===== src/rtl/dac_feed.sv =====
// dac_feed: stereo sample FIFO, volume scaler and sample-rate pacer feeding
// the type9f DAC. One scaled word pair is fetched per output period and
// presented with a single-cycle dac_req strobe one cycle after the fetch.
module dac_feed #(
  parameter int DEPTH = 16,
  parameter int DIV   = 512
) (
  input  logic                     dac_clk,
  input  logic                     dac_rst,
  input  logic                     en,
  input  logic [15:0]              in_lch,
  input  logic [15:0]              in_rch,
  input  logic                     in_valid,
  output logic                     in_ready,
  input  logic [7:0]               vol,
  input  logic                     clr,
  output logic [$clog2(DEPTH):0]   level,
  output logic                     underflow,
  output logic [19:0]              dac_lch,
  output logic [19:0]              dac_rch,
  output logic                     dac_req
);

  localparam int AW = $clog2(DEPTH);
  localparam int LW = AW + 1;
  localparam int CW = $clog2(DIV);
  localparam logic [LW-1:0] FULL_LVL  = LW'(DEPTH);
  localparam logic [CW-1:0] CNT_FETCH = CW'(DIV - 2);
  localparam logic [CW-1:0] CNT_LAST  = CW'(DIV - 1);

  // Sample storage: {lch, rch} per entry, no reset so it maps to block RAM.
  logic [31:0]   mem_q [DEPTH];

  logic [AW-1:0] wr_ptr_q, wr_ptr_d;
  logic [AW-1:0] rd_ptr_q, rd_ptr_d;
  logic [LW-1:0] level_q, level_d;
  logic [CW-1:0] div_cnt_q, div_cnt_d;
  logic [19:0]   lch_q, lch_d;
  logic [19:0]   rch_q, rch_d;
  logic          req_q, req_d;
  logic          uf_q, uf_d;

  logic          push;
  logic          fetch;
  logic          pop;
  logic [31:0]   head;
  logic [15:0]   smp    [2];
  logic [19:0]   scaled [2];

  // Full-FIFO backpressure; a same-cycle pop never opens a slot for a push.
  assign in_ready = (level_q != FULL_LVL) && !dac_rst;

  assign head   = mem_q[rd_ptr_q];
  assign smp[0] = head[31:16];
  assign smp[1] = head[15:0];

  // Per-channel volume scale: (sample * vol) >>> 4, floor rounding.
  // 24 bits hold every product (|-32768 * 255| < 2^23), so no saturation.
  for (genvar gi = 0; gi < 2; gi++) begin : g_scale
    logic signed [23:0] samp_ext;
    logic signed [23:0] vol_ext;
    logic signed [23:0] prod;
    assign samp_ext   = {{8{smp[gi][15]}}, smp[gi]};
    assign vol_ext    = {16'd0, vol};
    assign prod       = samp_ext * vol_ext;
    assign scaled[gi] = 20'(prod >>> 4);
  end

  // Next-state logic for pacer, FIFO bookkeeping, output words and flags.
  always_comb begin
    push      = in_valid & in_ready;
    fetch     = en && (div_cnt_q == CNT_FETCH);
    pop       = fetch && (level_q != '0);

    div_cnt_d = '0;
    if (en) begin
      div_cnt_d = (div_cnt_q == CNT_LAST) ? '0 : div_cnt_q + CW'(1);
    end

    wr_ptr_d = push ? wr_ptr_q + AW'(1) : wr_ptr_q;
    rd_ptr_d = pop  ? rd_ptr_q + AW'(1) : rd_ptr_q;

    level_d = level_q;
    case ({push, pop})
      2'b10:   level_d = level_q + LW'(1);
      2'b01:   level_d = level_q - LW'(1);
      default: level_d = level_q;
    endcase

    // Outputs change only at the fetch edge; an empty fetch yields silence.
    lch_d = lch_q;
    rch_d = rch_q;
    if (fetch) begin
      lch_d = pop ? scaled[0] : '0;
      rch_d = pop ? scaled[1] : '0;
    end

    req_d = en && (div_cnt_q == CNT_LAST);

    // An empty fetch sets the flag and wins over a coincident clear.
    uf_d = uf_q;
    if (fetch && !pop) begin
      uf_d = 1'b1;
    end else if (clr) begin
      uf_d = 1'b0;
    end
  end

  // FIFO storage write; contents are don't-care after reset.
  always_ff @(posedge dac_clk) begin
    if (push) begin
      mem_q[wr_ptr_q] <= {in_lch, in_rch};
    end
  end

  // State registers with synchronous reset.
  always_ff @(posedge dac_clk) begin
    if (dac_rst) begin
      wr_ptr_q  <= '0;
      rd_ptr_q  <= '0;
      level_q   <= '0;
      div_cnt_q <= '0;
      lch_q     <= '0;
      rch_q     <= '0;
      req_q     <= 1'b0;
      uf_q      <= 1'b0;
    end else begin
      wr_ptr_q  <= wr_ptr_d;
      rd_ptr_q  <= rd_ptr_d;
      level_q   <= level_d;
      div_cnt_q <= div_cnt_d;
      lch_q     <= lch_d;
      rch_q     <= rch_d;
      req_q     <= req_d;
      uf_q      <= uf_d;
    end
  end

  assign level     = level_q;
  assign underflow = uf_q;
  assign dac_lch   = lch_q;
  assign dac_rch   = rch_q;
  assign dac_req   = req_q;

endmodule

===== config.mk =====
export PLATFORM = ihp-sg13g2
export DESIGN_NAME = dac_feed
export DESIGN_NICKNAME = d
export VERILOG_FILES = /design/src/rtl/dac_feed.sv
export SDC_FILE = /design/constraint.sdc
export NUM_CORES = 1
export LEC_CHECK = 0
export CORE_MARGIN = 25
export CORE_UTILIZATION = 50
export DETAILED_ROUTE_END_ITERATION = 6
export DONT_BUFFER_PORTS = 1
export PLACE_DENSITY = 0.79
export SLEW_MARGIN = 15
export SYNTH_ARGS = -nofsm -noshare
export SYNTH_HDL_FRONTEND = slang
export SYNTH_SLANG_ARGS = --single-unit

===== constraint.sdc =====
create_clock -name dac_clk -period 9.9 [get_ports dac_clk]
set_input_delay 0.495 -clock dac_clk [delete_from_list [all_inputs] [get_ports dac_clk]]
set_output_delay 0.495 -clock dac_clk [all_outputs]
set_load 0.05 [all_outputs]

===== ihp-sg13g2_excerpts/config.mk =====
# From ihp-sg13g2/config.mk (excerpt)
# A value set with ?= is a default, which the design's own settings replace.
export DONT_USE_CELLS += \
sg13g2_lgcp_1 \
sg13g2_sighold \
sg13g2_slgcp_1 \
sg13g2_dfrbp_2
export IO_PLACER_V ?= Metal2
export IO_PLACER_H ?= Metal3
export CORE_MARGIN ?= 17.5
export PLACE_DENSITY ?= 0.65
export MIN_ROUTING_LAYER    ?= Metal2
export MAX_ROUTING_LAYER    ?= Metal5

===== ihp-sg13g2_excerpts/tech.lef =====
# From ihp-sg13g2/lef/sg13g2_tech.lef (excerpt)
LAYER Metal1
  TYPE ROUTING ;
  DIRECTION HORIZONTAL ;
  PITCH 0.42 ;
  WIDTH 0.16 ;
END Metal1
LAYER Metal2
  TYPE ROUTING ;
  DIRECTION VERTICAL ;
  PITCH 0.48 ;
  WIDTH 0.20 ;
END Metal2
LAYER Metal3
  TYPE ROUTING ;
  DIRECTION HORIZONTAL ;
  PITCH 0.42 ;
  WIDTH 0.20 ;
END Metal3
LAYER Metal4
  TYPE ROUTING ;
  DIRECTION VERTICAL ;
  PITCH 0.48 ;
  WIDTH 0.20 ;
END Metal4
LAYER Metal5
  TYPE ROUTING ;
  DIRECTION HORIZONTAL ;
  PITCH 0.42 ;
  WIDTH 0.20 ;
END Metal5
# From ihp-sg13g2/lef/sg13g2_stdcell.lef (excerpt)
SITE CoreSite
  CLASS CORE ;
  SIZE 0.48 BY 3.78 ;
END CoreSite

===== ihp-sg13g2_excerpts/setRC.tcl =====
# From ihp-sg13g2/setRC.tcl (excerpt)
# Resistance in kohm and capacitance in pF, per um of wire. Final timing uses extracted values instead.
set_layer_rc -layer Metal2 -resistance 2.53519E-03 -capacitance 1.69121E-04
set_layer_rc -layer Metal3 -resistance 1.54329E-03 -capacitance 1.82832E-04
set_layer_rc -layer Metal4 -resistance 6.31424E-04 -capacitance 1.66454E-04
set_layer_rc -layer Metal5 -resistance 6.84051E-04 -capacitance 8.57431E-05
set_wire_rc -signal -resistance 2.07259E-03 -capacitance 1.73072E-04
set_wire_rc -clock -resistance 2.48603E-03 -capacitance 1.44812E-04

===== ihp-sg13g2_excerpts/cells.lib =====
/* Parts of the Liberty data used for synthesis and timing (excerpt, values as in the source). It
   holds, for a selection of cell families, the type with the most total area after synthesis of the
   first run. It also covers part of the worst setup path after synthesis of the first run. Some of
   that path's arcs have their delay table, with only the index points near the path's slews and
   loads. Other cells, attributes and tables are omitted. */
/* ihp-sg13g2/lib/sg13g2_stdcell_typ_1p20V_25C.lib */
library (sg13g2_stdcell_typ_1p20V_25C) {
  delay_model : table_lookup;
  capacitive_load_unit (1,pf);
  leakage_power_unit : "1pW";
  time_unit : "1ns";
  voltage_unit : "1V";
  nom_temperature : 25;
  nom_voltage : 1.2;
  operating_conditions (sg13g2_stdcell_typ_1p20V_25C) {
    process : 1;
    temperature : 25;
    voltage : 1.2;
  }
  lu_table_template (TIMING_DELAY_7x7ds1) {
    variable_1 : input_net_transition;
    variable_2 : total_output_net_capacitance;
  }
  cell (sg13g2_dfrbpq_1) {
    area : 48.9888;
    cell_leakage_power : 510.516;
    pin (Q) {
      direction : "output";
      function : "IQ";
      timing () {
        related_pin : "CLK";
        timing_sense : non_unate;
        timing_type : rising_edge;
        cell_rise (TIMING_DELAY_7x7ds1) {
          index_1 ("0.0186, 0.0966");
          index_2 ("0.001, 0.0234");
          values ( \
            "0.156312, 0.221556", \
            "0.193883, 0.259702" \
          );
        }
      }
    }
    pin (CLK) {
      direction : "input";
      capacitance : 0.00276968;
    }
    pin (D) {
      direction : "input";
      capacitance : 0.00141962;
    }
    pin (RESET_B) {
      direction : "input";
      capacitance : 0.00508666;
    }
    ff (IQ,IQN) {
      clear : "RESET_B'";
      clocked_on : "CLK";
      next_state : "D";
    }
  }
  cell (sg13g2_mux2_1) {
    area : 18.144;
    cell_leakage_power : 246.339;
    pin (X) {
      direction : "output";
      function : "(!S*A0)+(S*A1)";
    }
    pin (A0) {
      direction : "input";
      capacitance : 0.00278055;
    }
    pin (A1) {
      direction : "input";
      capacitance : 0.00288461;
    }
    pin (S) {
      direction : "input";
      capacitance : 0.00505031;
    }
  }
  cell (sg13g2_mux4_1) {
    area : 38.1024;
    pin (X) {
      direction : "output";
      function : "(A0*(!S0*!S1))+(A1*(S0*!S1))+(A2*(!S0*S1))+(A3*(S0*S1))";
      timing () {
        related_pin : "A1";
        timing_sense : positive_unate;
        timing_type : combinational;
        cell_fall (TIMING_DELAY_7x7ds1) {
          index_1 ("0.0186, 0.0966, 0.174");
          index_2 ("0.001, 0.0234, 0.039");
          values ( \
            "0.161784, 0.241322, 0.280499", \
            "0.192336, 0.271941, 0.311543", \
            "0.216692, 0.296882, 0.336367" \
          );
        }
      }
    }
    pin (A0) {
      direction : "input";
      capacitance : 0.0027824;
    }
    pin (A1) {
      direction : "input";
      capacitance : 0.00275974;
    }
    pin (A2) {
      direction : "input";
      capacitance : 0.00278105;
    }
    pin (A3) {
      direction : "input";
      capacitance : 0.00284281;
    }
    pin (S0) {
      direction : "input";
      capacitance : 0.00824878;
    }
    pin (S1) {
      direction : "input";
      capacitance : 0.00501805;
    }
  }
  cell (sg13g2_nand2_1) {
    area : 7.2576;
    cell_leakage_power : 81.2456;
    pin (Y) {
      direction : "output";
      function : "!(A*B)";
      timing () {
        related_pin : "B";
        timing_sense : negative_unate;
        timing_type : combinational;
        cell_fall (TIMING_DELAY_7x7ds1) {
          index_1 ("0.0966, 0.174");
          index_2 ("0.001, 0.0234");
          values ( \
            "0.0596944, 0.16506", \
            "0.0739712, 0.196359" \
          );
        }
      }
    }
    pin (A) {
      direction : "input";
      capacitance : 0.00288593;
    }
    pin (B) {
      direction : "input";
      capacitance : 0.00297812;
    }
  }
  cell (sg13g2_o21ai_1) {
    area : 9.072;
    pin (Y) {
      direction : "output";
      function : "!((A1+A2)*B1)";
      timing () {
        related_pin : "A2";
        timing_sense : negative_unate;
        timing_type : combinational;
        cell_rise (TIMING_DELAY_7x7ds1) {
          index_1 ("0.0186, 0.0966, 0.174");
          index_2 ("0.001, 0.0234, 0.039");
          values ( \
            "0.0584838, 0.216364, 0.323736", \
            "0.0878974, 0.251992, 0.359716", \
            "0.108542, 0.286795, 0.394957" \
          );
        }
      }
    }
    pin (A1) {
      direction : "input";
      capacitance : 0.00337155;
    }
    pin (A2) {
      direction : "input";
      capacitance : 0.0033406;
    }
    pin (B1) {
      direction : "input";
      capacitance : 0.00320963;
    }
  }
  cell (sg13g2_xnor2_1) {
    area : 14.5152;
    cell_leakage_power : 194.767;
    pin (Y) {
      direction : "output";
      function : "!(A^B)";
    }
    pin (A) {
      direction : "input";
      capacitance : 0.00562179;
    }
    pin (B) {
      direction : "input";
      capacitance : 0.00508831;
    }
  }
}

# --- Word level (Yosys, flattened, before mapping) ---
# Memories as Yosys holds them, arrays and structs flattened. A register that Yosys moved wholly into a read port is not among the register bits.
# Index checks and enable logic that the tools add are counted.
op_classes:
  addsub: 5
  multipliers: 2
  n_eq_ne: 5
  n_mux: 9
  bitwise: 2
  reduce_logical: 11
op_table:
  columns: ["operator", "count"]
  rows:
  - ["multiplier 16 x 9 -> 24 bit", 2]
  - ["2-to-1 mux 20 bit", 2]
  - ["== test 9 bit (second input constant)", 2]
  - ["one-hot mux 5 bit (2 select lines)", 1]
  - ["adder 9 x 1 -> 9 bit (second input constant)", 1]
  - ["adder 4 x 1 -> 4 bit (second input constant)", 2]
  - ["2-to-1 mux 4 bit", 2]
  - ["adder 5 x 1 -> 5 bit (second input constant)", 1]
  - ["logical AND 1 bit", 5]
  - ["inequality test 5 bit (second input constant)", 1]
  - ["nonzero test 5 bit", 1]
  - ["subtractor 5 x 1 -> 5 bit (second input constant)", 1]
  - ["2-to-1 mux 1 bit", 4]
  - ["nonzero test 2 bit", 2]
  - ["OR reduction 3 bit", 1]
  - ["== test 2 x 1 -> 1 bit (second input constant)", 1]
  - ["== test 2 bit (second input constant)", 1]
  - ["zero test 1 bit", 2]
  - ["AND 1 bit", 1]
  - ["inverter 1 bit", 1]
totals:
  ff_bits: 64
  mem_bits_rw: 512
  inputBits: 45
  out_inout_bits: 48
  wordCells: 43
  memories: 1
memory_table:
  columns: ["name", "depth", "width", "rd", "rd_ports_with_merged_regs", "write_ports", "line_no", "text"]
  rows:
  - ["mem_q", 16, 32, 1, 1, 1, "32", "logic [31:0] mem_q [DEPTH];"]

# --- Logic depth before layout (Yosys ltp) ---
# Gate-level depths: netlist of the first run.
logic_depth:
  word_depth: 6
  mapped_depth: 36
  mapped_depth_nobuf: 24

# --- Worst setup path before layout of the first run ---
# No wires, ideal clock.
synth_path:
  path_kind: "register to register"
  start: "register with a tool-made name"
  end: "register rch_q[19] (netlist: dac_rch[19])"
  setup_ps: 125
  arrival_time_ps: 3810
  required_ps: 9775
  slack_ps: 5964
  path_stages_with_launch: 33
  path_buffers: 10
  synth_period_minus_slack_ps: 3936
  path_cell_list: "dfrbpq_1 > buf_8 > buf_8 > buf_8 > buf_8 > buf_4 > buf_4 > buf_8 > buf_4 > mux4_1 > mux4_1 > buf_2 > nand2_1 > xnor2_1 > xnor2_1 > xnor2_1 > nand2_1 > a21oi_1 > o21ai_1 > and2_1 > nor4_1 > xnor2_1 > nand2b_1 > o21ai_1 > and2_1 > buf_1 > a21oi_1 > o21ai_1 > o21ai_1 > mux2_1 > a221oi_1 > nand2_1 > a21oi_1"
synth_lines:
  columns: ["item", "line_no", "text"]
  rows:
  - ["end signal, assigned", "133", "rch_q <= rch_d;"]
  - ["end, declared", "39", "logic [19:0] rch_q, rch_d;"]

# --- Cells and area after synthesis of the first run, for the excerpt's cell types ---
synth_cells_by_type:
  columns: ["cell", "count", "area_um2"]
  rows:
  - ["dfrbpq_1", 580, 28413.5]
  - ["mux2_1", 616, 11176.7]
  - ["mux4_1", 115, 4381.8]
  - ["xnor2_1", 297, 4311.0]
  - ["nand2_1", 361, 2620.0]
  - ["o21ai_1", 268, 2431.3]
  - ["types not in the excerpt (36)", 1865, 18057.2]
  - ["total", 4102, 71391.5]

# --- Cell delays on the worst setup path before layout of the first run ---
# No wires, ideal clock.
synth_launch:
  path_kind: "register to register"
  launch_clk_at_ns: 0.0000
synth_path_arcs:
  columns: ["cell", "arc", "edge_in_out", "input_transition_ns", "fanout", "load_cap_pF", "arc_delay_ns"]
  rows:
  - ["dfrbpq_1", "CLK to Q", "rise to rise", 0.0000, 1, 0.0087, 0.1698]
  - ["buf_8", "A to X", "rise to rise", 0.0467, 3, 0.0135, 0.0744]
  - ["buf_8", "A to X", "rise to rise", 0.0217, 10, 0.0438, 0.0741]
  - ["buf_8", "A to X", "rise to rise", 0.0352, 10, 0.0692, 0.0907]
  - ["buf_8", "A to X", "rise to rise", 0.0479, 10, 0.0796, 0.1010]
  - ["buf_4", "A to X", "rise to rise", 0.0533, 10, 0.0760, 0.1511]
  - ["buf_4", "A to X", "rise to rise", 0.0908, 10, 0.0904, 0.1835]
  - ["buf_8", "A to X", "rise to rise", 0.1045, 10, 0.0782, 0.1270]
  - ["buf_4", "A to X", "rise to rise", 0.0545, 10, 0.0815, 0.1563]
  - ["mux4_1", "S0 to X", "rise to fall", 0.0959, 1, 0.0027, 0.2403]
  - ["mux4_1", "A1 to X", "fall to fall", 0.0378, 1, 0.0026, 0.1749]
  - ["buf_2", "A to X", "fall to fall", 0.0406, 5, 0.0133, 0.0879]
  - ["[9 not listed]", null, null, null, null, null, null]
  - ["xnor2_1", "B to Y", "rise to fall", 0.1482, 5, 0.0162, 0.1572]
  - ["nand2b_1", "A_N to Y", "fall to fall", 0.1258, 2, 0.0060, 0.1241]
  - ["o21ai_1", "A2 to Y", "fall to rise", 0.0526, 1, 0.0026, 0.0827]
  - ["and2_1", "B to X", "rise to rise", 0.0674, 1, 0.0023, 0.0942]
  - ["buf_1", "A to X", "rise to rise", 0.0248, 3, 0.0096, 0.0776]
  - ["a21oi_1", "A2 to Y", "rise to fall", 0.0492, 4, 0.0114, 0.1007]
  - ["o21ai_1", "A2 to Y", "fall to rise", 0.0888, 1, 0.0033, 0.1017]
  - ["o21ai_1", "B1 to Y", "rise to fall", 0.0790, 1, 0.0028, 0.0556]
  - ["mux2_1", "A1 to X", "fall to fall", 0.0525, 1, 0.0029, 0.1172]
  - ["a221oi_1", "B1 to Y", "fall to rise", 0.0358, 1, 0.0031, 0.1202]
  - ["nand2_1", "B to Y", "rise to fall", 0.1094, 1, 0.0030, 0.0717]
  - ["a21oi_1", "A2 to Y", "fall to rise", 0.0546, 1, 0.0014, 0.0704]
synth_path_end:
  arrival_time_ns: 3.8105
  required_ns: 9.7745
  slack_ns: 5.9640

==> impl_summary.md, run 1 <==
Flow run
The number of maximum-capacitance constraint violations is 0.

Global route
For this run, global-route usage on Metal3 was measured as 16.1%. The number of antenna violations at the first check in global routing is 0. The via count of the first global-routing pass was 29024. The maximum number of pins on one net before global-route repair is 91.

Metal2 is the most crowded layer. The first-pass GRT wire length is 218 mm. The Metal2 track demand over resource is 24.7%. The total overflow left after global routing is 0.

The global router's overall resource usage is 10.1%. The Metal4 global-route usage is 0.447%.

Timing
Headroom to the max-slew limit came out at 40.6%. The highest achievable clock rate is 0.172 GHz. Setup repair after global routing left no endpoint under its margin. The worst path uses 58.8% of the clock period. The hold violation total from the final report came to 0.

The max-slew violation count is 0. Adding up every negative setup slack in the final design gives 0 ps. The minimum clock period after layout is 5820 ps. The slew of the pin with the lowest slew margin is 1490 ps. The max-fanout violation count is 1. Across all hold checks on the routed design, the worst slack comes to 191 ps.

Setup violations remaining at the end of the flow were counted as 0. The largest clock skew in the final design is 64.4 ps.

Logic synthesis
Synthesis inferred 580 register bits. The post-synthesis instance total is 4102. The top cell type by total area after synthesis is sg13g2_dfrbpq_1. The synthesized netlist occupies a cell area of 0.0714 mm2. Yosys attributes the largest share of cell area to sg13g2_dfrbpq_1 (40%), sg13g2_mux2_1 (16%), sg13g2_mux4_1 (6.1%).

The netlist uses 42 different library cells. The top cell type by area accounts for 39.8% of the synthesized area. The part of the Yosys area used for sequential elements is 39.8%. In this run the mean area of a mapped cell was 17.4 um2. For this run, the number of Yosys warnings is 1.

Route
The routed design uses 63.9 mm of Metal3 wire. The routed layout has 29715 vias. The residual antenna-violating net count after detailed routing is 0. The average wire length per cell after detail routing is 32.6 um. The detailed router put a total of 74.9 mm of wire on Metal2. The violation count after the first detailed-route iteration is 2081.

The first TritonRoute pass finished after 5 iterations. The routed wire length is 146 mm. The routed wire length on Metal4 is 7.52 mm.

In the routed layout, each cell is associated on average with a via count of 6.62. The residual DRC count is 0.

Clock tree
The clock-pin slew reported for the worst setup and hold paths after clock tree synthesis is 30 ps. Post-CTS timing repair inserted 0 buffers for setup. Post-CTS repair changed the size of 0 cells. Clock tree synthesis selected as its root buffer the cell sg13g2_buf_16. The H-tree was split into 4 levels.

The number of clock sinks is 580. The total clock buffers created by CTS is 90. The clock latency reported for the late side of the worst-skew pair is 380 ps.

The maximum clock insertion buffer count is 3. TritonCTS built the clock tree. The number of hold buffers added after CTS was 0.

Min path
The count of cells along the worst hold path is 1. The source of the worst hold timing path is dac_rst. For hold timing, the worst endpoint is dac_rch[6]. The tightest min-delay check is of the in2reg type.

Setup path
The critical path is of the reg2reg type. The endpoint of the worst-slack reg-to-reg timing path is dac_rch[18]. Data on the critical path arrives at its endpoint at 6070 ps. The delay of the slowest critical-path stage is 450 ps.

STA classifies the critical path startpoint as a register. The cell type group with the largest total delay on the critical path is buffers and inverters. In this run the register-to-register setup slack is 4080 ps. Of all nets on the critical path, the largest fanout is 8. Among the stages of the critical path, the cell type that occurs most often is sg13g2_buf_1. The worst setup path is captured at a register. The required time reported for the critical path endpoint is 10150 ps. The worst register-to-register path has a depth of 28. On the critical path, the stage with the largest delay is an instance of sg13g2_a21oi_1.

Together, buffers and inverters on the worst path number 6.

Die
The horizontal die dimension is 428 um. The die covers 0.183 mm2. The top-level I/O count is 93.

The initial utilization of the core area, before any placement, comes to 50.6%. The count of inserted tapcells is 0. The die is 428 um tall. The core outline area is 0.141 mm2. The initialized floorplan defines 99 standard-cell rows.

Pwr
Dividing total power by cell area gives a power density of 109 mW/mm2. In this run, flip-flops and latches consume 40.4% of the power. In this run the power spent charging and discharging nets is 2.38 mW. Internal power comes to 5.98 mW. The standby leakage power is 4490 nW. The proportion of power drawn by combinational gates is 33.8%. The share of total power dissipated in the clock network is 25.8%. Across the VDD grid, the largest voltage drop is 5400 uV. The switching part of the total is 28.4%.

Cells and area
Cells fill 54.4% of the core in the end. The final layout contains 4528 nets. The area used by multi-input combinational logic is 0.0380 mm2.

The number of diodes added for antenna fixing is 0. Counting the fill cells in the layout gives 7326. The ratio of cells with drive above 1 in the final layout is 3.14%. The area added between synthesis and finish is 7.66%. The sequential cell area in the final layout is 0.0284 mm2.

Place
The count of buffers from port buffering is 0. The routability congestion estimate is 0.495. The total half-perimeter wirelength after legalization and detailed placement is 108 mm.

Status
The checks that failed: fanout limit. The run finished, with violations left.
==> how the worst max path moves through the flow <==
stage	start	to	depth (start not counted)
final	register	dac_rch[18]	28
after global routing	register	dac_rch[18]	28
after detailed placement	register	dac_rch[18]	28
after global placement	register	dac_rch[18]	28
after CTS	register	dac_rch[18]	28
after floorplan	register	dac_rch[19]	32
==> logic make-up after synthesis <==
family | count (synthesis) | synth area share [%]
AO/OA/AOI/OAI | 653 | 9.28
XOR/XNOR | 391 | 7.95
buffers and inverters | 565 | 7.03
flip-flops | 580 | 39.8
multiplexers | 732 | 21.8
other | 1 | 0.0102
AND/OR/NAND/NOR | 1180 | 14.1
==> layer usage <==
metal   up-vias  part of all wire (%)
Metal4       18                   5.1
Metal5        -                  0.11
Metal3      998                    44
Metal1    14879                     -
Metal2    13820                    51
==> per-stage QoR <==
stage	area, um2	setup slack, ps	total power, mW	cells
2_1_floorplan	75600	5960	5.87	4681
3_3_place_gp	72500	4280	6.13	4391
3_5_place_dp	72500	4130	6.20	4391
4_1_cts	76900	4100	8.35	4490
5_1_grt	76900	3730	8.77	4490
6_report	76900	4080	8.36	4490
==> cells in the mapped netlist (all sizes together) <==
library cell  instances
a21o                 58
a21oi               191
a221oi               48
a22oi                88
and2                 98
and3                 26
and4                  7
buf                 489
dfrbpq              580
inv                  76
mux2                617
mux4                115
nand2               366
nand2b               72
nand3                77
nand3b               17
nand4                41
nor2                298
nor2b                47
nor3                 45
nor4                 21
o21ai               268
or2                  37
or3                  13
or4                  15
tiehi                 1
xnor2               297
xor2                 94
==> sequential cells by signal, summed over array words and instances, names as in the netlist, named ones only <==
name and flops:
level 5, dac_lch 20, dac_rch 20, dac_req 1
rd_ptr_q 4, mem_q 512, underflow 1, wr_ptr_q 4
div_cnt_q 9
==> final cells by class <==
class | count | share of cell area (%)
clock inverter | 2 | 0.0189
timing repair buffer | 199 | 1.88
clock buffer | 97 | 5.72
multi-input combinational | 2956 | 49.4
inverter | 76 | 0.555
sequential | 580 | 37.0
tie | 580 | 5.48
==> power by group through the flow <==
stage	clock (mW)	combinational, mW	sequential [mW]
CTS	2.16	2.81	3.38
global route	2.25	3.14	3.38
detailed placement	0	2.80	3.40
finish	2.16	2.83	3.38
floorplan	0	2.49	3.38
global placement	0	2.73	3.40
==> worst reg2reg max path: cells and delay by family (launching register included) <==
kind	cells	stage delay, ps
xor+xnor	4	640
mux	2	430
simple gates	7	950
buf+inv	6	2030
flops	1	240
compound gates	9	1460
==> placed cells by master (no fill, tap or decap), types with 2 or more instances in the layout <==
| cell type | netlist | layout |
|---|---|---|
| sg13g2_inv_4 | 2 | 2 |
| sg13g2_nand4_1 | 41 | 41 |
| sg13g2_a21oi_2 | 13 | 13 |
| sg13g2_mux4_1 | 115 | 115 |
| sg13g2_nor2_1 | 291 | 291 |
| sg13g2_a21oi_1 | 178 | 178 |
| sg13g2_tiehi | 1 | 580 |
| sg13g2_a21o_1 | 56 | 56 |
| sg13g2_nand2b_1 | 70 | 70 |
| sg13g2_o21ai_1 | 268 | 268 |
| sg13g2_xor2_1 | 94 | 94 |
| sg13g2_nand2_2 | 5 | 5 |
| sg13g2_nand2b_2 | 2 | 2 |
| sg13g2_dfrbpq_1 | 580 | 580 |
| sg13g2_nor3_1 | 41 | 41 |
| sg13g2_nor4_1 | 16 | 16 |
| sg13g2_nor2_2 | 7 | 7 |
| sg13g2_nand3_1 | 77 | 77 |
| sg13g2_inv_2 | 1 | 3 |
| sg13g2_nand2_1 | 361 | 361 |
| sg13g2_and3_1 | 26 | 26 |
| sg13g2_nor3_2 | 4 | 4 |
| sg13g2_buf_1 | 344 | 199 |
| sg13g2_a21o_2 | 2 | 2 |
| sg13g2_inv_1 | 73 | 73 |
| sg13g2_nand3b_1 | 17 | 17 |
| sg13g2_a221oi_1 | 48 | 48 |
| sg13g2_or3_1 | 13 | 13 |
| sg13g2_and2_1 | 98 | 98 |
| sg13g2_a22oi_1 | 88 | 88 |
| sg13g2_xnor2_1 | 297 | 297 |
| sg13g2_or4_1 | 15 | 15 |
| sg13g2_mux2_1 | 616 | 616 |
| sg13g2_nor4_2 | 5 | 5 |
| sg13g2_or2_1 | 37 | 37 |
| sg13g2_buf_16 | 8 | 97 |
| sg13g2_and4_1 | 7 | 7 |
| sg13g2_nor2b_1 | 47 | 47 |
Power figures use the tool's default switching activity.
==> inputs of run 2 (changes only) <==
--- a/config.mk
+++ b/config.mk
@@ -5,6 +5,7 @@
 export SDC_FILE = /design/constraint.sdc
 export NUM_CORES = 1
 export LEC_CHECK = 0
+export ABC_AREA = 1
 export CORE_MARGIN = 25
 export CORE_UTILIZATION = 50
 export DETAILED_ROUTE_END_ITERATION = 6
==> constraint.sdc (replaced) <==
create_clock -name dac_clk -period 5.9 [get_ports dac_clk]
set_input_delay 0.295 -clock dac_clk [delete_from_list [all_inputs] [get_ports dac_clk]]
set_output_delay 0.295 -clock dac_clk [all_outputs]
set_load 0.05 [all_outputs]
==> run 2 against run 1 <==
Compared with the run above: the run still ends with fanout limit unresolved; design area decreased by 1.4%; clock skew decreased by 25 ps; first-iteration DRC count decreased by 9.4%; via count increased by 13%; power increased by 51%; synthesized area decreased by 3.4%; global-route usage about the same; critical endpoint unchanged; largest cell class unchanged.
==> impl_summary.md, run 2 <==
Logic synthesis
The part of the Yosys area used for sequential elements is 41.2% (+1.4 points). The mean instance size in the synthesized netlist is 13.9 um2 (-20%). For this run, the leading register cell type out of synthesis is sg13g2_dfrbpq_1. The count of synthesis-stage warnings from yosys is 1 (unchanged). The top cell type by total area after synthesis is sg13g2_dfrbpq_1. The most frequent cell after synthesis is sg13g2_nand2_1. The distinct cell type count of the synthesized netlist is 34 (-19%). In the post-synthesis netlist, the biggest area contributors are sg13g2_dfrbpq_1 (41%), sg13g2_nand2_1 (11%), sg13g2_o21ai_1 (9.4%). The share of the synthesized area in the top cell type is 41.2% (+1.4 points). The summed instance area of the synthesized netlist was 0.0689 mm2 (-3.4%). Sorting the synthesized cells by how often they occur yields sg13g2_nand2_1 (1080), sg13g2_o21ai_1 (714), sg13g2_dfrbpq_1 (580), sg13g2_nand3_1 (418), sg13g2_inv_1 (365).

The post-synthesis instance total is 4968 (+21%). The number of flip-flops and latches in the synthesized netlist is 580 (unchanged).

Clock tree
The number of H-tree levels came to 4 (unchanged). The number of setup buffers added after CTS is 0 (unchanged). The maximum clock insertion buffer count is 3 (unchanged). The number of clock sinks is 580 (unchanged). The number of gates resized after cts is 0 (unchanged). The clock latency reported for the late side of the worst-skew pair is 360 ps (-20 ps). The TritonCTS clock tree is built. The clock-pin slew reported for the worst setup and hold paths after clock tree synthesis came to 30 ps (about the same). The clock tree root buffer cell is sg13g2_buf_16. The total clock buffers created by CTS came to 90 (unchanged).

Status
The flow ran to the end, but the final reports show violations. The final reports fail on fanout limit.

Route
The residual DRC count is 0 (unchanged). The number of vias in the routed layout is 33685 (+13%). The routed wire length on Metal4 was 7.28 mm (-3.2%).

The length of routed wiring on Metal2 is 71.1 mm (-5.1%). The residual antenna-violating net count after detailed routing is 0 (unchanged). The vias per cell is 5.88 (-11%). The amount of wire on Metal3 after detailed routing is 62.4 mm (-2.3%). The routed wire length is 141 mm (-3.9%). The number of iterations in the first detailed-routing pass came to 7 (+2). The average wire length per cell after detail routing is 24.6 um (-25%).

The violation count after the first detailed-route iteration is 1886 (-9.4%).

Setup path
The required time reported for the critical path endpoint was 6110 ps (-4040 ps). The flop-to-flop setup slack is 1380 ps (-2700 ps). The largest driver fanout on the critical path was 8 (unchanged). STA classifies the critical path endpoint as a register. The data arrival time of the worst path is 4730 ps (-1340 ps). In this run the worst setup path terminates at dac_rch[18]. The delay of the slowest critical-path stage came to 300 ps (-150 ps). The combined buffer and inverter count along the critical path is 8 (+2).

On the critical path the largest part of the delay comes from simple AND/OR/NAND/NOR gates. On the critical path, the stage with the largest delay is an instance of sg13g2_dfrbpq_1. Among the stages of the critical path, the cell type that occurs most often is sg13g2_nand2_2. The number of cells on the worst reg-to-reg path is 38 (+36%).

By startpoint and endpoint, the worst setup path is classified as reg2reg. The critical path depth is 38 (+36%). The worst setup path is launched from a register. The endpoint of the worst-slack reg-to-reg timing path is dac_rch[18].

Global route
The global-route congestion overflow total was 0 (unchanged). The global router's overall resource usage was 10.1% (about the same). The first-pass GRT wire length came to 218 mm (-0.19%). The number of antenna violations at the first check in global routing came to 0 (unchanged).

The maximum number of pins on one net before global-route repair is 27 (-70%). The via count of the first global-routing pass is 32716 (+13%).

Timing
The highest achievable clock rate is 0.221 GHz (+29%). The slew of the pin with the lowest slew margin is 724 ps (-765 ps). The max-slew violation count was 0 (unchanged). The worst-case headroom to the max-slew limit is 71.1% (+31 points). The minimum clock period after layout came to 4520 ps (-1300 ps).

The max-fanout violation count was 1 (unchanged). The final count of negative-setup-slack endpoints is 0 (unchanged). The largest clock skew in the final design is 39.6 ps (-24.8 ps). The share of the clock period used by the worst path is 76.6% (+18 points). Setup repair after global routing left no endpoint under its margin.

The hold violation total from the final report is 0 (unchanged). The setup TNS after final layout is 0 ps (unchanged).

Die
The horizontal die dimension came to 421 um (-1.5%). The core outline area is 0.136 mm2 (-3.8%). The count of inserted tapcells was 0 (unchanged). The top-level I/O count is 93 (unchanged). The die outline height is 421 um (-1.5%).

The initial core utilization is 50.7% (+0.18 points). The area enclosed by the die boundary is 0.178 mm2 (-3.0%). The number of placement rows is 97 (-2.0%).

Cells and area
The net count of the finished layout came to 5763 (+27%). The post-route cell area came to 0.0758 mm2 (-1.4%). Relative to the synthesized area, the layout overhead comes to 9.90%.

The register with the most flip-flops in the final layout is mem_q. In the layout the commonest cells are sg13g2_nand2_1 (1080), sg13g2_o21ai_1 (714), sg13g2_dfrbpq_1 (580), sg13g2_tiehi (580), sg13g2_nand3_1 (418). The commonest non-fill, non-tap cell in the layout is sg13g2_nand2_1. The number of diodes added for antenna fixing is 0 (unchanged). The number of flip-flops in the largest register was 512 (unchanged). The ratio of cells with drive above 1 in the final layout is 4.26% (+1.1 points).

Place
The total half-perimeter wirelength after legalization and detailed placement was 109 mm (+0.77%). The routability congestion estimate came to 0.494 (-0.18%). The area after detailed placement is 0.0711 mm2 (-1.9%).

The count of buffers from port buffering came to 0 (unchanged).

Min path
The path class of the tightest hold or removal check is in2reg.

Pwr
The net switching power is 3.30 mW (+39%). The standby leakage power came to 4120 nW (-8.2%). The part of the power in the clock network is 28.7% (+2.9 points). The cell internal power dissipation came to 9.31 mW (+56%). The switching part of the total is 26.2% (-2.3 points). The proportion of power drawn by combinational gates is 27.0% (-6.8 points). The power per unit of standard cell area came to 166 mW/mm2 (+53%). The portion of total power attributed to sequential cells is 44.3% (+3.9 points). The maximum vdd ir drop came to 10800 uV (+100%).

Flow run
The number of maximum-capacitance constraint violations is 0 (unchanged).
[run 2: changes by cell type in the layout (fill, tap and decap cells not counted), moves of 72 or more]
| cell | change |
|---|---|
| sg13g2_a22oi_1 | -72 |
| sg13g2_mux2_1 | -616 |
| sg13g2_xor2_1 | +105 |
| sg13g2_xnor2_1 | -128 |
| sg13g2_buf_1 | +213 |
| sg13g2_o21ai_1 | +446 |
| sg13g2_nand2_1 | +719 |
| sg13g2_a21oi_1 | +112 |
| sg13g2_nand2b_1 | +83 |
| sg13g2_mux4_1 | -115 |
| sg13g2_nand3_1 | +341 |
| sg13g2_nand2_2 | +89 |
| sg13g2_inv_1 | +292 |
[run 2: worst min-delay path by stage]
| stage | from | to | slack [ps] | cells past startpoint |
|---|---|---|---|---|
| floorplan | rd_ptr_q[3] | register | 260 | 1 |
| global placement | rd_ptr_q[3] | rd_ptr_q[3] | 270 | 1 |
| detailed placement | rd_ptr_q[3] | register | 280 | 1 |
| CTS | dac_rst | dac_req | 0.6 | 1 |
| global route | dac_rst | wr_ptr_q[2] | 5 | 1 |
| finish | dac_rst | wr_ptr_q[2] | 30 | 1 |
[run 2: layout make-up]
class                      instances  area [um2]
clock inverter                     1        10.9
clock buffer                      97        4400
tie                              580        4210
timing repair buffer             428        3250
multi-input combinational       3651       33300
fill                            7589       60100
inverter                         387        2190
sequential                       580       28400
[run 2: cells by family after synthesis]
family | synth area share [%]
AO/OA/AOI/OAI | 14.6
AND/OR/NAND/NOR | 26.0
buffers and inverters | 10.5
other | 0.0105
flip-flops | 41.2
XOR/XNOR | 7.75
[run 2: layer usage]
layer / up-vias / share of wire [%] / GRT usage, %
Metal4: 6 / 5.2 / 0.256
Metal3: 1063 / 44 / 16.4
Metal1: 17399 / - / -
Metal5: - / 0.011 / 0
Metal2: 15217 / 51 / 24.5
[run 2: repair_timing]
| item | CTS | global route |
|---|---|---|
| hold buffers | 10 | 6 |
| endpoints found under the hold margin | 32 | 9 |
| endpoints found under the setup margin | 0 | 0 |
[run 2: worst reg2reg max path, delay by kind of cell (launching register included)]
kind | cells | stage delay, ps
AOI/OAI and AO/OA | 1 | 70
xor gates and xnor gates | 6 | 870
buffers and inverters | 8 | 1300
DFF | 1 | 300
and+or+nand+nor | 23 | 1840
[run 2: power groups by stage]
stage / Combinational, mW / Sequential, mW / Clock, mW
global placement: 3.26 / 5.62 / 0
CTS: 3.37 / 5.59 / 3.63
finish: 3.41 / 5.59 / 3.62
detailed placement: 3.35 / 5.63 / 0
floorplan: 2.94 / 5.61 / 0
global route: 3.80 / 5.60 / 3.78
[run 2: per-stage QoR]
step	worst slack [ps]	hold WS [ps]	util [%]	total power, mW	cells
4_1_cts	1340	0.621	55.7	12.6	5712
5_1_grt	769	5.07	55.8	13.2	5724
2_1_floorplan	2590	257	-	8.55	5547
3_5_place_dp	1440	280	52.3	8.98	5604
3_3_place_gp	1590	271	52.3	8.88	5604
6_report	1380	25.5	55.8	12.6	5724
==> inputs of run 3 (changes only) <==
--- a/config.mk
+++ b/config.mk
@@ -5,7 +5,7 @@
 export SDC_FILE = /design/constraint.sdc
 export NUM_CORES = 1
 export LEC_CHECK = 0
-export ABC_AREA = 1
+export ABC_AREA = 0
 export CORE_MARGIN = 25
 export CORE_UTILIZATION = 50
 export DETAILED_ROUTE_END_ITERATION = 6
==> constraint.sdc (replaced) <==
create_clock -name dac_clk -period 4.5 [get_ports dac_clk]
set_input_delay 0.225 -clock dac_clk [delete_from_list [all_inputs] [get_ports dac_clk]]
set_output_delay 0.225 -clock dac_clk [all_outputs]
set_load 0.05 [all_outputs]
==> run 3 against run 2 <==
Compared with the run above: count of clock-buffer cells in the layout stayed put; utilization is 1.5 points higher; final cell count is 15% lower; first-iteration DRC count is 21% higher; register-to-register slack worse by 1300 ps; fmax is 2.7% higher; non-clock buffer count is 115 higher; routed wire length is 9.6% higher; design area is 6.7% higher; die area is 3.1% higher; the flow still finishes with violations (fanout limit).
==> impl_summary.md, run 3 (synthesized netlist as in run 1, its figures left out) <==
Setup path
The largest driver fanout on the critical path came to 7 (-1). The startpoint type of the worst setup path is a register. The endpoint of the worst-slack reg-to-reg timing path is dac_rch[4].

The required time reported for the critical path endpoint is 4720 ps (-1390 ps). The number of cells on the worst reg-to-reg path is 43 (+13%). The delay of the slowest critical-path stage is 250 ps (-50 ps).

The flop-to-flop setup slack is 100 ps (-1280 ps). The most frequent cell on the critical path is sg13g2_buf_1. The type of destination of the critical path is a register. The critical path class is reg2reg. The data arrival time of the worst path is 4620 ps (-110 ps). The cell at the slowest stage of the critical path is sg13g2_dfrbpq_2.

Global route
The global router's overall resource usage is 10.4% (+0.30 points). The via count of the first global-routing pass came to 30092 (-8.0%). The first-pass GRT wire length was 225 mm (+3.3%).

The global-route congestion overflow total was 0 (unchanged). The maximum number of pins on one net before global-route repair was 91 (+240%). The number of antenna violations at the first check in global routing came to 1 (+1).

Cells and area
The area added between synthesis and finish is 13.2%. The number of flip-flops in the largest register is 512 (unchanged). The register with the highest flop count is mem_q. Leaving out fill and tap cells, the most frequent cell in the layout is sg13g2_mux2_1. The utilization after layout is 57.2% (+1.5 points). The net count of the finished layout is 4872 (-15%).

Leaving out fill and tap cells, the most frequent cells in the layout are sg13g2_mux2_1 (609), sg13g2_tiehi (580), sg13g2_dfrbpq_1 (576), sg13g2_buf_1 (380), sg13g2_nand2_1 (359). The post-route cell area came to 0.0808 mm2 (+6.7%). The ratio of cells with drive above 1 in the final layout came to 5.40% (+1.1 points).

Route
The residual antenna-violating net count after detailed routing is 0 (unchanged). The residual DRC count was 0 (unchanged). The number of iterations in the first detailed-routing pass is 5 (-2). The number of vias in the routed layout was 31609 (-6.2%). The routed wire length is 154 mm (+9.6%). The average wire length per cell after detail routing is 31.7 um (+29%). The vias per cell is 6.48 (+10%). The violation count after the first detailed-route iteration is 2284 (+21%).

Timing
The highest achievable clock rate is 0.227 GHz (+2.7%). The share of the clock period used by the worst path was 97.8% (+21 points). Setup repair after global routing could not meet its margin everywhere. The worst-case headroom to the max-slew limit is 51.9% (-19 points). The largest clock skew in the final design is 28.4 ps (-11.2 ps). The hold violation total from the final report is 0 (unchanged). The minimum clock period after layout is 4400 ps (-120 ps). The max-slew violation count is 0 (unchanged). The max-fanout violation count was 1 (unchanged).

The final count of negative-setup-slack endpoints came to 0 (unchanged). The slew of the pin with the lowest slew margin is 1210 ps (+482 ps). The post-route worst setup slack came to 101 ps (-1280 ps).

Place
The area after detailed placement is 0.0736 mm2 (+3.6%). The total half-perimeter wirelength after legalization and detailed placement is 109 mm (+0.43%). The routability congestion estimate came to 0.505 (+2.1%). The worst slack after detailed placement is 16.6 ps (-1430 ps). The count of buffers from port buffering is 0 (unchanged).

Pwr
The maximum vdd ir drop is 11100 uV (+3.3%). The cell internal power dissipation is 13.5 mW (+45%). The net switching power is 5.47 mW (+66%). The switching part of the total came to 28.8% (+2.6 points). The part of the power in the clock network is 24.9% (-3.8 points).

The portion of total power attributed to sequential cells is 39.1% (-5.2 points). The power per unit of standard cell area is 235 mW/mm2 (+41%). The proportion of power drawn by combinational gates was 36.0% (+9.0 points). The standby leakage power came to 4300 nW (+4.4%).

Die
The area enclosed by the die boundary is 0.183 mm2 (+3.1%). The die outline height is 428 um (+1.5%). The horizontal die dimension is 428 um (+1.5%). The initial core utilization came to 50.6% (-0.18 points).

The count of inserted tapcells came to 0 (unchanged). The number of placement rows came to 99 (+2.1%). The core outline area is 0.141 mm2 (+3.9%).

The top-level I/O count is 93 (unchanged).

Clock tree
The clock-pin slew reported for the worst setup and hold paths after clock tree synthesis is 30 ps (about the same). The clock tree root buffer cell is sg13g2_buf_16. The clock latency reported for the late side of the worst-skew pair came to 350 ps (about the same). The number of H-tree levels is 4 (unchanged). TritonCTS built the clock tree. The maximum clock insertion buffer count is 3 (unchanged).

The total clock buffers created by CTS is 90 (unchanged). The number of clock sinks is 580 (unchanged).

Status
The checks that failed: fanout limit. The flow ran to the end, but the final reports show violations.

Min path
The end of the worst hold path is mem_q[1][4]. The count of cells along the worst hold path is 1 (unchanged). In this run the worst hold path is classified as in2reg. The source of the worst hold timing path is in_rch[4].

Flow run
The number of maximum-capacitance constraint violations is 0 (unchanged).
run 3: critical path: cells and delay by family (launching register included):
family,cells,cell delay [ps]
AOI/OAI and AO/OA,6,820
xor gates and xnor gates,3,400
buffers and inverters,30,2290
DFF,1,250
muxes,1,210
and+or+nand+nor,3,310
run 3: stage by stage:
stage / hold WS [ps] / std cells / power (mW) / setup TNS (ps)
floorplan: 270 / 4681 / 12.9 / 0
global placement: 290 / 4517 / 13.7 / 0
detailed placement: 291 / 4517 / 13.9 / 0
CTS: 0.206 / 4681 / 18.7 / 0
global route: 0.777 / 4834 / 19.9 / -554
finish: 31.1 / 4876 / 19.0 / 0
run 3: area by class of cell:
class	instances	area, um2
inverters	76	430
clock inverters	2	14.5
multi-input cells	2956	38000
clock buffers	97	4400
diodes	42	229
flip-flops and latches	580	28400
tie cells	580	4210
repair buffers	543	5080
fillers	7132	60400
run 3: what timing repair did:
item / CTS / global route
hold buffers: 65 / 4
setup buffers: 0 / 95
resized for setup: 0 / 72
endpoints found under the setup margin: 0 / 12
hold endpoints to repair: 432 / 4
run 3: power by group through the flow:
stage	registers (mW)	clock network [mW]	logic, mW
6_report	7.43	4.73	6.83
5_1_grt	7.44	4.94	7.56
4_1_cts	7.43	4.74	6.53
3_5_place_dp	7.48	0	6.40
3_3_place_gp	7.47	0	6.25
2_1_floorplan	7.44	0	5.47
run 3: metal layers:
metal	wire (um)	up-vias	part of all wire [%]	track usage, %
Metal3	65700	1274	43	16.2
Metal1	-	15659	-	-
Metal5	192	-	0.12	0
Metal2	78500	14657	51	25.6
Metal4	9930	19	6.4	0.697
run 3: worst max-delay path by stage:
stage | end | slack [ps] | start
6_report | dac_rch[4] | 100 | register
5_1_grt | dac_rch[4] | -210 | register
4_1_cts | dac_rch[19] | 20 | register
3_5_place_dp | dac_lch[18] | 20 | register
3_3_place_gp | dac_lch[18] | 90 | register
2_1_floorplan | dac_rch[19] | 560 | register
